==> src/rtl/preset_sequencer_pkg.sv <==
// Shared types and default widths for the preset sequencer and its tick divider.
package preset_sequencer_pkg;

  localparam int DEFAULT_DIV_W = 2;
  localparam int DEFAULT_CNT_W = 4;

  typedef enum logic [2:0] {
    ST_IDLE,
    ST_ALIGN,
    ST_ASSERT,
    ST_SETTLE,
    ST_DONE
  } seq_state_e;

endpackage

==> src/rtl/tick_divider.sv <==
// Programmable clock divider producing a one-cycle slow tick and a registered slow clock.
module tick_divider
  import preset_sequencer_pkg::*;
#(
  parameter int DIV_W = DEFAULT_DIV_W
) (
  input  logic             clock,
  input  logic             reset,
  input  logic [DIV_W-1:0] div_ratio,
  output logic             slow_tick,
  output logic             slow_clk
);

  logic [DIV_W-1:0] div_q, div_d;
  logic [DIV_W-1:0] div_ratio_q, div_ratio_d;
  logic             slow_tick_q, slow_tick_d;
  logic             slow_clk_q, slow_clk_d;
  logic             wrap;

  // The ratio is only picked up at wrap so a change never cuts a period short.
  always_comb begin
    wrap        = (div_q == div_ratio_q);
    div_d       = wrap ? '0 : div_q + 1'b1;
    div_ratio_d = wrap ? div_ratio : div_ratio_q;
    slow_tick_d = (div_q == '0);
    slow_clk_d  = (div_q == '0);
  end

  always_ff @(posedge clock) begin
    if (reset) begin
      div_q       <= '0;
      div_ratio_q <= div_ratio;
      slow_tick_q <= 1'b0;
      slow_clk_q  <= 1'b0;
    end else begin
      div_q       <= div_d;
      div_ratio_q <= div_ratio_d;
      slow_tick_q <= slow_tick_d;
      slow_clk_q  <= slow_clk_d;
    end
  end

  assign slow_tick = slow_tick_q;
  assign slow_clk  = slow_clk_q;

endmodule

==> src/rtl/preset_sequencer.sv <==
// Sequences a glitch-free preset pulse for slow-domain registers, then a settle wait and an ack.
module preset_sequencer
  import preset_sequencer_pkg::*;
#(
  parameter int DIV_W = DEFAULT_DIV_W,
  parameter int CNT_W = DEFAULT_CNT_W
) (
  input  logic             clock,
  input  logic             reset,
  input  logic [DIV_W-1:0] div_ratio,
  input  logic [CNT_W-1:0] preset_len,
  input  logic [CNT_W-1:0] settle_len,
  input  logic             req,
  output logic             slow_tick,
  output logic             slow_clk,
  output logic             preset,
  output logic             busy,
  output logic             ack
);

  seq_state_e       state_q, state_d;
  logic [CNT_W-1:0] cnt_q, cnt_d;
  logic [CNT_W-1:0] len_q, len_d;
  logic             preset_q, preset_d;

  tick_divider #(
    .DIV_W(DIV_W)
  ) u_tick_divider (
    .clock     (clock),
    .reset     (reset),
    .div_ratio (div_ratio),
    .slow_tick (slow_tick),
    .slow_clk  (slow_clk)
  );

  // Preset edges only move on slow ticks, keeping a fixed offset to slow_clk.
  always_comb begin
    state_d  = state_q;
    cnt_d    = cnt_q;
    len_d    = len_q;
    preset_d = preset_q;
    case (state_q)
      ST_IDLE: begin
        if (req) begin
          state_d = ST_ALIGN;
          len_d   = (preset_len == '0) ? '0 : preset_len - 1'b1;
        end
      end
      ST_ALIGN: begin
        if (slow_tick) begin
          preset_d = 1'b1;
          cnt_d    = len_q;
          state_d  = ST_ASSERT;
        end
      end
      ST_ASSERT: begin
        if (slow_tick) begin
          if (cnt_q == '0) begin
            preset_d = 1'b0;
            cnt_d    = settle_len;
            state_d  = ST_SETTLE;
          end else begin
            cnt_d = cnt_q - 1'b1;
          end
        end
      end
      ST_SETTLE: begin
        if (cnt_q == '0) begin
          state_d = ST_DONE;
        end else if (slow_tick) begin
          cnt_d = cnt_q - 1'b1;
        end
      end
      ST_DONE: begin
        state_d = ST_IDLE;
      end
      default: begin
        state_d  = ST_IDLE;
        preset_d = 1'b0;
      end
    endcase
  end

  always_ff @(posedge clock) begin
    if (reset) begin
      state_q  <= ST_IDLE;
      cnt_q    <= '0;
      len_q    <= '0;
      preset_q <= 1'b0;
    end else begin
      state_q  <= state_d;
      cnt_q    <= cnt_d;
      len_q    <= len_d;
      preset_q <= preset_d;
    end
  end

  assign preset = preset_q;
  assign busy   = (state_q != ST_IDLE);
  assign ack    = (state_q == ST_DONE);

endmodule

==> config.mk <==
export PLATFORM = asap7
export DESIGN_NAME = preset_sequencer
export DESIGN_NICKNAME = d
export VERILOG_FILES = /design/src/rtl/preset_sequencer_pkg.sv /design/src/rtl/tick_divider.sv /design/src/rtl/preset_sequencer.sv
export SDC_FILE = /design/constraint.sdc
export NUM_CORES = 1
export LEC_CHECK = 0
export ABC_AREA = 0
export BUFFER_PORTS_ARGS = -buffer_cell BUFx2_ASAP7_75t_R
export CORE_ASPECT_RATIO = 1.2
export CORE_UTILIZATION = 35
export CORNER = BC
export CTS_CLUSTER_DIAMETER = 5
export DETAILED_ROUTE_END_ITERATION = 6
export SKIP_LAST_GASP = 1
export SYNTH_ARGS = -nofsm -noshare
export SYNTH_HDL_FRONTEND = slang
export SYNTH_SLANG_ARGS = --single-unit
export TNS_END_PERCENT = 10
==> constraint.sdc <==
# times in ps, capacitances in fF
create_clock -name clock -period 155 [get_ports clock]
set_input_delay 31 -clock clock [delete_from_list [all_inputs] [get_ports clock]]
set_output_delay 31 -clock clock [all_outputs]
set_load 5 [all_outputs]
==> results of run 1 <==
## state kept, by name (all words and copies together) (netlist names)
register / flops
len_q: 4
cnt_q: 4
preset: 1
state_q: 3
u_tick_divider.div_q: 2
u_tick_divider.slow_tick: 1
u_tick_divider.div_ratio_q: 2
## cells by family (layout without fill, tap and decap cells)
kind of cell / Yosys count / count (layout) / share of synthesized area
simple gates: 44 / 44 / 0.261
flops: 17 / 17 / 0.316
buf+inv: 25 / 63 / 0.0984
xor+xnor: 5 / 5 / 0.0511
compound gates: 33 / 33 / 0.274
## worst register-to-register path, stage by stage, from the launching register on
cell,delay (ps)
DFFHQNx1,44
BUFx3,18
AND2x4,14
BUFx3,13
OR4x2,33
AO221x1,25
OAI22x1,10
## cells in the final DEF, fill, tap and decap left out, types with 5 or more instances in the layout
cell | Yosys | layout
BUFx3 | 1 | 20
BUFx2 | 1 | 19
INVx1 | 19 | 17
DFFHQNx1 | 17 | 16
AO21x1 | 11 | 11
AND3x1 | 10 | 9
NOR2x1 | 8 | 7
OA211x2 | 6 | 6
NAND2x1 | 5 | 5
OR3x1 | 5 | 5
## final timing paths
kind	start	endpoint	slack, ps	depth (start not counted)
setup reg to reg	state_q[1]	cnt_q[3]	-11	6
hold reg to reg	len_q[2]	len_q[2]	41	1
setup / recovery	state_q[1]	ack	-11	4
hold / removal	div_ratio[1]	u_tick_divider.div_ratio_q[1]	9	2
## area by class of cell
cell class	count	area share
Clock buffer	4	0.0141
Sequential cell	17	0.241
Multi-Input combinational cell	82	0.460
Timing Repair Buffer	39	0.166
Tap cell	52	0.0734
Inverter	20	0.0459
## metal layers
metal | track usage | up-vias | wire [um]
M1 | - | 514 | -
M2 | 0.104 | 699 | 117
M3 | 0.121 | 52 | 171
M4 | 0.0174 | 13 | 19
M5 | 0.0193 | 0 | 12
M6 | 0 | 0 | 0
M7 | 0 | - | 0
## through the flow
step / hold WS (ps) / instance area [um^2] / setup slack, ps
2_1_floorplan: 34.6 / 15.7 / -3.46
3_3_place_gp: 40.6 / 19.4 / -1.29
3_5_place_dp: 40.8 / 19.4 / -4.70
4_1_cts: 8.56 / 20.6 / -10.5
5_1_grt: 7.73 / 20.6 / -14.1
6_report: 8.61 / 20.6 / -11.0
## power by group
group          internal [mW]  total [mW]  leakage [nW]  switching, mW
sequential             0.267       0.309          2.78         0.0424
combinational          0.362       0.665          10.8          0.303
clock                 0.0345      0.0892         0.174         0.0547
total                  0.663        1.06          13.8          0.401
## repair_timing
item | CTS | global route
resized for setup | 12 | 1
setup buffers | 6 | 0
setup endpoints to repair | 5 | 13
pin swaps | 2 | 1
hold endpoints to repair | 0 | 0
==> summary.txt, run 1 <==
STA
  – Max Clock Freq: ~6000 MHz
  – Final worst slack: -11.0 ps
  – RSZ-0062 raised after global routing: true
  – Final Skew: 2.07 ps
  – Slew headroom: 0.871
  – Total Neg Setup Slack: -73.4 ps
  – Final worst-path cycle share: 1.07
  – Final number of hold-violating endpoints: 0
  – Final setup vio count: 10
  – Final Critical Period: around 170 ps
  – Slew Viols, Final: 0
  – Worst slew pin tran: 41.2 ps

Critical path
  – CP top delay family: flip-flops
  – Buf+Inv Stages, Crit Path: 2
  – Crit-path cells: BUFx3 > AND2x4 > AND2x4 > BUFx6f
  – CP Max Fanout: 2
  – Max incr delay on CP: 45 ps
  – Kind of critical path: flip-flop to output port
  – Slowest cell on crit path: DFFHQNx1
  – Worst path required time: between 100 and 150 ps
  – Worst endpoint data arrival time: approximately 130 ps
  – Startpoint Class: flip-flop
  – CP most frequent cell: AND2x4
  – CP endpoint kind: output port

Logic synthesis
  – Gate Count Post-Synth: 124
  – Commonest cells in the netlist: INVx1 (19), DFFHQNx1 (17), AO21x1 (11), AND3x1 (10), NOR2x1 (8)
  – Yosys cell types: 34
  – Main synth FF type: DFFHQNx1
  – Post-synthesis register bit count: 17
  – Sequential fraction of the synthesis area: 0.316
  – Asr flop ratio synth: 0
  – Syn Area/Cell: 0.127 um^2
  – Count leader, synth: INVx1
  – Mapped Area: 15.7 um^2
  – Synth Net Count: 137
  – Synth top area share: 0.316
  – Area leader, netlist: DFFHQNx1
  – Largest cells by area after synthesis: DFFHQNx1 (32%), AO21x1 (6.1%), AND3x1 (5.6%)
  – Synthesis Warnings: 1

Power and ir drop
  – PwrDens: 51500 nW/um^2
  – Leakage: 13.8 nW
  – Overall power consumption: 1.06 mW
  – Maximum vdd drop: roughly 7000 uV

Cells and area
  – Fin util: 0.486
  – Layout fillers: ~240
  – Final non-filler cell total: 214
  – Area occupied by multi-input gates: 9.49 um^2
  – FF/Latch Area: 4.97 um^2
  – Layout cell share with drive strength beyond 1: 0.463
  – ANT cells: 0
  – Area Growth Syn to Fin: 31.5%
  – Nets: 176

Outcome
  – Failing checks: setup timing
  – Status: finished, violations left

Clock tree
  – Clock-pin slew on the worst setup and hold paths: 23 ps
  – Clock Latency Late Sink: 33 ps
  – Htree depth: 1
  – Maximum clock path buffer count: 2
  – CTS sink count: 17
  – CTS Buf Count: 3
  – Cts hold-fix bufs: 0
  – CTS root buf: BUFx2
  – CTS tree: done

Place
  – I/O Buffers: 17
  – Hpwl dp: 250 um
  – Routability cong.: 0.484
  – Post-placement cell count: 204

Detailed routing
  – DRT Pass-1 Iters: 2
  – Via density: 5.97
  – Wirelength per Cell: 1.50 um
  – DR vias: 1278
  – Initial DRC Count: 31
  – Final WL: 321 um
  – Post-route DRC: 0
  – Post-DRT Antenna Nets: 0

Die
  – Die Wd: ~8.1 um
  – Die Y-Extent: 9.34 um
  – I/O Pins: 18
  – Row cnt: 26
  – Die Footprint: between 70 and 80 um^2
  – Initial core utilization: 0.370
  – Area of the core: roughly 42 um^2

Global routing
  – Pin count of the biggest net entering global routing: 10
  – Gr usage total: 0.0542
  – Total gr overflow: 0
  – First-pass GRT wire length: about 540 um
  – Vias in the first global route: between 1000 and 1500

Worst hold path
  – Class of the worst hold path: primary input to flip-flop

Job
  – Max-cap violations: 0
(Power assumes the default switching activity.)
==> run 2, diff against run 1 <==
--- a/config.mk
+++ b/config.mk
@@ -6,12 +6,12 @@
 export NUM_CORES = 1
 export LEC_CHECK = 0
 export ABC_AREA = 0
-export BUFFER_PORTS_ARGS = -buffer_cell BUFx2_ASAP7_75t_R
 export CORE_ASPECT_RATIO = 1.2
 export CORE_UTILIZATION = 35
 export CORNER = BC
 export CTS_CLUSTER_DIAMETER = 5
 export DETAILED_ROUTE_END_ITERATION = 6
+export DONT_BUFFER_PORTS = 1
 export SKIP_LAST_GASP = 1
 export SYNTH_ARGS = -nofsm -noshare
 export SYNTH_HDL_FRONTEND = slang
==> run 2 against run 1 <==
Effect of this change: the run still ends with setup timing unresolved; power increased by 0.61%; first-iteration DRC count decreased by 3.2%; setup slack improved by 7.3 ps; clock skew increased by 0.49 ps; critical endpoint is now slow_clk; register-to-register slack improved by 8 ps; critical path type unchanged; final area decreased by 1.7%.
==> summary.txt, run 2 (same netlist as run 1, synthesis figures left out) <==
Die
  – Row cnt: 26
  – Die Y-Extent: 9.34 um
  – Die Footprint: 75.8 um^2
  – Initial core utilization: 0.370
  – I/O Pins: 18
  – Area of the core: 42.5 um^2
  – Die Wd: 8.11 um

Job
  – Max-cap violations: 0

Critical path
  – Slowest cell on crit path: DFFHQNx2
  – Max incr delay on CP: 56 ps
  – Kind of critical path: flip-flop to output port
  – Crit-path cells: INVx1 > BUFx3
  – Startpoint Class: flip-flop
  – CP endpoint kind: output port
  – Worst endpoint data arrival time: 128 ps
  – CP Max Fanout: 7
  – Worst path required time: 124 ps

Clock tree
  – CTS sink count: 17
  – Htree depth: 1
  – Clock Latency Late Sink: 33 ps
  – CTS tree: done
  – CTS root buf: BUFx2
  – Clock-pin slew on the worst setup and hold paths: 24 ps
  – CTS Buf Count: 3
  – Maximum clock path buffer count: 2

Power and ir drop
  – Maximum vdd drop: 8250 uV
  – Overall power consumption: 1.07 mW
  – Leakage: 13.9 nW
  – PwrDens: 52700 nW/um^2

STA
  – Max Clock Freq: 6300 MHz
  – Worst Hold Slack: 3.25 ps
  – Final worst-path cycle share: 1.02
  – Slew Viols, Final: 0
  – Final worst slack: -3.68 ps
  – Final number of hold-violating endpoints: 0
  – Final Skew: 2.56 ps
  – Final setup vio count: 12
  – Slew headroom: 0.871
  – Worst slew pin tran: 41.2 ps
  – Final Critical Period: 159 ps
  – RSZ-0062 raised after global routing: true

Detailed routing
  – Initial DRC Count: 30
  – Via density: 6.00
  – DRT Pass-1 Iters: 2
  – Post-route DRC: 0
  – Final WL: 314 um
  – Post-DRT Antenna Nets: 0
  – DR vias: 1229
  – Wirelength per Cell: ~1.5 um

Cells and area
  – Leading cell types in the layout, fill and taps excluded: BUFx3 (22), INVx1 (17), DFFHQNx1 (15)
  – ANT cells: 0
  – Layout cell share with drive strength beyond 1: 0.438
  – FF/Latch Area: ~5 um^2
  – Fin util: 0.478
  – Layout fillers: 223
  – Area occupied by multi-input gates: 9.67 um^2
  – Cell area after layout: 20.3 um^2
  – Nets: ~170
  – Commonest non-fill, non-tap cell in the layout: BUFx3
  – Biggest regs: cnt_q: 4 flops, len_q: 4 flops, state_q: 3 flops
  – Area Growth Syn to Fin: 29.2%

Place
  – Hpwl dp: 243 um
  – Routability cong.: 0.482
  – I/O Buffers: 0
  – Pre-CTS WS: -2.86 ps
  – Placed inst area: around 18 um^2

Global routing
  – Grt M4 use: 0.0212
  – M2 Track Usage GR: 0.0992
  – Vias in the first global route: 1205
  – M3 usage: 0.117
  – Total gr overflow: 0
  – Pin count of the biggest net entering global routing: 10
  – First-pass GRT wire length: around 500 um
  – Gr usage total: 0.0533
  – GRT busiest layer: M3

Outcome
  – Status: finished, violations left
  – Failing checks: setup timing

Worst hold path
  – Class of the worst hold path: primary input to flip-flop
## run 2: cell type report
class / count / area share
multi-input combinational: 82 / 0.476
sequential: 17 / 0.246
timing repair buffer: 30 / 0.142
tap: 52 / 0.0747
inverter: 20 / 0.0474
clock buffer: 4 / 0.0144
## run 2: final timing paths
check / depth (start not counted) / from / endpoint / slack, ps
max reg2reg: 6 / state_q[1] / cnt_q[2] / -3
min reg2reg: 1 / len_q[2] / len_q[2] / 43
min: 2 / reset / cnt_q[3] / 3
max: 2 / u_tick_divider.slow_tick / slow_clk / -4
## run 2: layer usage
layer / vias to the layer above / routed length, um / part of all wire
M1: 496 / - / -
M2: 660 / 107 / 0.34
M3: 58 / 164 / 0.52
M4: 15 / 29 / 0.092
M5: 0 / 12 / 0.038
M6: 0 / 0 / 0
M7: - / 0 / 0
## run 2: report_power, final
| part | switching, mW | total, mW | internal, mW | leakage [nW] |
|---|---|---|---|---|
| sequential | 0.0436 | 0.312 | 0.268 | 2.82 |
| clock | 0.0545 | 0.0890 | 0.0345 | 0.174 |
| combinational | 0.302 | 0.669 | 0.368 | 11.0 |
## run 2: metrics by stage
step / TNS (ps) / cells
2_1_floorplan: -3.46 / 124
3_3_place_gp: -0.835 / 191
3_5_place_dp: -6.84 / 191
4_1_cts: -19.0 / 205
5_1_grt: -64.5 / 205
6_report: -29.7 / 205
## run 2: worst max-delay path: cells and delay by family (launching register included)
kind / cells / cell delay, ps
buffers and inverters: 2 / 37
flip-flops: 1 / 56
## run 2: what timing repair did
action | CTS | global route
setup buffers | 7 | 0
hold buffers | 3 | 0
endpoints found under the setup margin | 7 | 12
endpoints found under the hold margin | 5 | 0
pin swaps | 4 | 1
resized for setup | 13 | 0
==> run 3, diff against run 2 <==
--- a/config.mk
+++ b/config.mk
@@ -6,12 +6,11 @@
 export NUM_CORES = 1
 export LEC_CHECK = 0
 export ABC_AREA = 0
-export CORE_ASPECT_RATIO = 1.2
+export BUFFER_PORTS_ARGS = -buffer_cell BUFx2_ASAP7_75t_R
 export CORE_UTILIZATION = 35
 export CORNER = BC
 export CTS_CLUSTER_DIAMETER = 5
 export DETAILED_ROUTE_END_ITERATION = 6
-export DONT_BUFFER_PORTS = 1
 export SKIP_LAST_GASP = 1
 export SYNTH_ARGS = -nofsm -noshare
 export SYNTH_HDL_FRONTEND = slang
==> run 3 against run 2 <==
Effect of this change: the run still ends with setup timing unresolved; power decreased by 3.0%; worst hold slack improved by 5.8 ps; clock-buffer cell count unchanged; first-iteration DRC count decreased by 53%; critical endpoint is now ack; largest power group unchanged.
==> summary.txt, run 3 (same netlist as run 1, synthesis figures left out) <==
Clock tree
  – CTS sink count: 17
  – CTS tree: done
  – Clock Latency Late Sink: 33 ps
  – Clock-pin slew on the worst setup and hold paths: between 20 and 25 ps
  – Maximum clock path buffer count: 2
  – Htree depth: 1
  – CTS Buf Count: 3
  – CTS root buf: BUFx2

Critical path
  – CP endpoint kind: output port
  – Startpoint Class: flip-flop
  – CP Max Fanout: 3
  – Worst path required time: 124 ps
  – Kind of critical path: flip-flop to output port
  – Worst endpoint data arrival time: 137 ps

Global routing
  – Gr usage total: 0.0548
  – Pin count of the biggest net entering global routing: 10
  – Grt M4 use: 0.0167
  – Vias in the first global route: 1256
  – First-pass GRT wire length: 551 um
  – M2 Track Usage GR: 0.121
  – GRT busiest layer: M2
  – Total gr overflow: 0
  – M3 usage: 0.112

Power and ir drop
  – Int Pwr: ~650 uW
  – Overall power consumption: 1.04 mW
  – Sequential Power Share: 0.299
  – Psw: between 300 and 400 uW
  – Leakage: 13.8 nW
  – PwrDens: about 51000 nW/um^2
  – Clock power frac: 0.085
  – Maximum vdd drop: 7750 uV
  – Part of the power in combinational logic: 0.616
  – Net Sw Frac: 0.377

Die
  – I/O Pins: 18
  – Die Wd: 8.70 um
  – Die Footprint: 75.7 um^2
  – Die Y-Extent: 8.70 um
  – Initial core utilization: 0.365
  – Row cnt: 24
  – Area of the core: 43.0 um^2

Cells and area
  – Commonest non-fill, non-tap cell in the layout: BUFx2
  – Layout fillers: 229
  – Area occupied by multi-input gates: 9.49 um^2
  – Final non-filler cell total: 208
  – Cell area after layout: 20.5 um^2
  – Leading cell types in the layout, fill and taps excluded: BUFx2 (19), INVx1 (18), DFFHQNx1 (16)
  – FF/Latch Area: 4.97 um^2
  – ANT cells: 0
  – Nets: 174
  – Layout cell share with drive strength beyond 1: 0.450
  – Fin util: 0.476
  – Biggest regs: cnt_q: 4 flops, len_q: 4 flops, state_q: 3 flops
  – Area Growth Syn to Fin: 30.5%

Detailed routing
  – DRT Pass-1 Iters: 2
  – Via density: 5.89
  – DR vias: 1226
  – Wirelength per Cell: 1.49 um
  – Final WL: 310 um
  – Initial DRC Count: 14
  – Post-route DRC: 0
  – Post-DRT Antenna Nets: 0

STA
  – Total Neg Setup Slack: -76.1 ps
  – Final worst-path cycle share: 1.08
  – Worst Hold Slack: approximately 9 ps
  – Final setup vio count: 10
  – RSZ-0062 raised after global routing: true
  – Final number of hold-violating endpoints: 0
  – Worst slew pin tran: 41.4 ps
  – Slew Viols, Final: 0
  – Final Skew: 2.22 ps
  – Final Critical Period: 167 ps
  – Slew headroom: 0.871
  – Max Clock Freq: 5970 MHz
  – Final worst slack: -12.5 ps

Place
  – I/O Buffers: 17
  – Placed inst area: between 15 and 20 um^2
  – Routability cong.: 0.528
  – Post-placement cell count: between 150 and 200
  – Pre-CTS WS: -4.18 ps
  – Hpwl dp: ~240 um

Worst hold path
  – Class of the worst hold path: primary input to flip-flop

Job
  – Max-cap violations: 0

Outcome
  – Status: finished, violations left
  – Failing checks: setup timing
-- run 3: path summary, 6_finish.rpt --
path | startpoint | cells past startpoint | slack (ps) | endpoint
max | state_q[0] | 4 | -12 | ack
min | div_ratio[0] | 2 | 9 | u_tick_divider.div_ratio_q[0]
max reg2reg | state_q[0] | 6 | -11 | cnt_q[3]
min reg2reg | len_q[2] | 1 | 43 | len_q[2]
-- run 3: final cells by class --
class / instances / share of cell area
multi-input combinational: 82 / 0.463
sequential: 17 / 0.243
timing repair buffer: 37 / 0.166
tap: 48 / 0.0683
inverter: 20 / 0.0456
clock buffer: 4 / 0.0142
-- run 3: power groups by stage --
stage                     Clock (mW)  Combinational (mW)  Sequential, mW
after floorplan                    0               0.450           0.326
after global placement             0               0.575           0.318
after detailed placement           0               0.578           0.319
after CTS                     0.0893               0.640           0.310
after global routing          0.0918               0.668           0.314
final                         0.0882               0.640           0.310
-- run 3: worst max-delay path: stages, from the launching register on --
cell and delay, ps:
DFFHQNx1 45, BUFx3 17, AND2x4 15, AND2x4 14, BUFx6f 13
-- run 3: layer usage --
metal,part of all wire,wire [um]
M7,0,0
M6,0,0
M5,0.013,4
M4,0.081,25
M3,0.50,156
M2,0.40,125
-- run 3: repair_timing --
action,CTS,global route
resized for setup,14,1
setup endpoints to repair,6,11
hold buffers,0,0
setup buffers,5,0
pin swaps,3,2
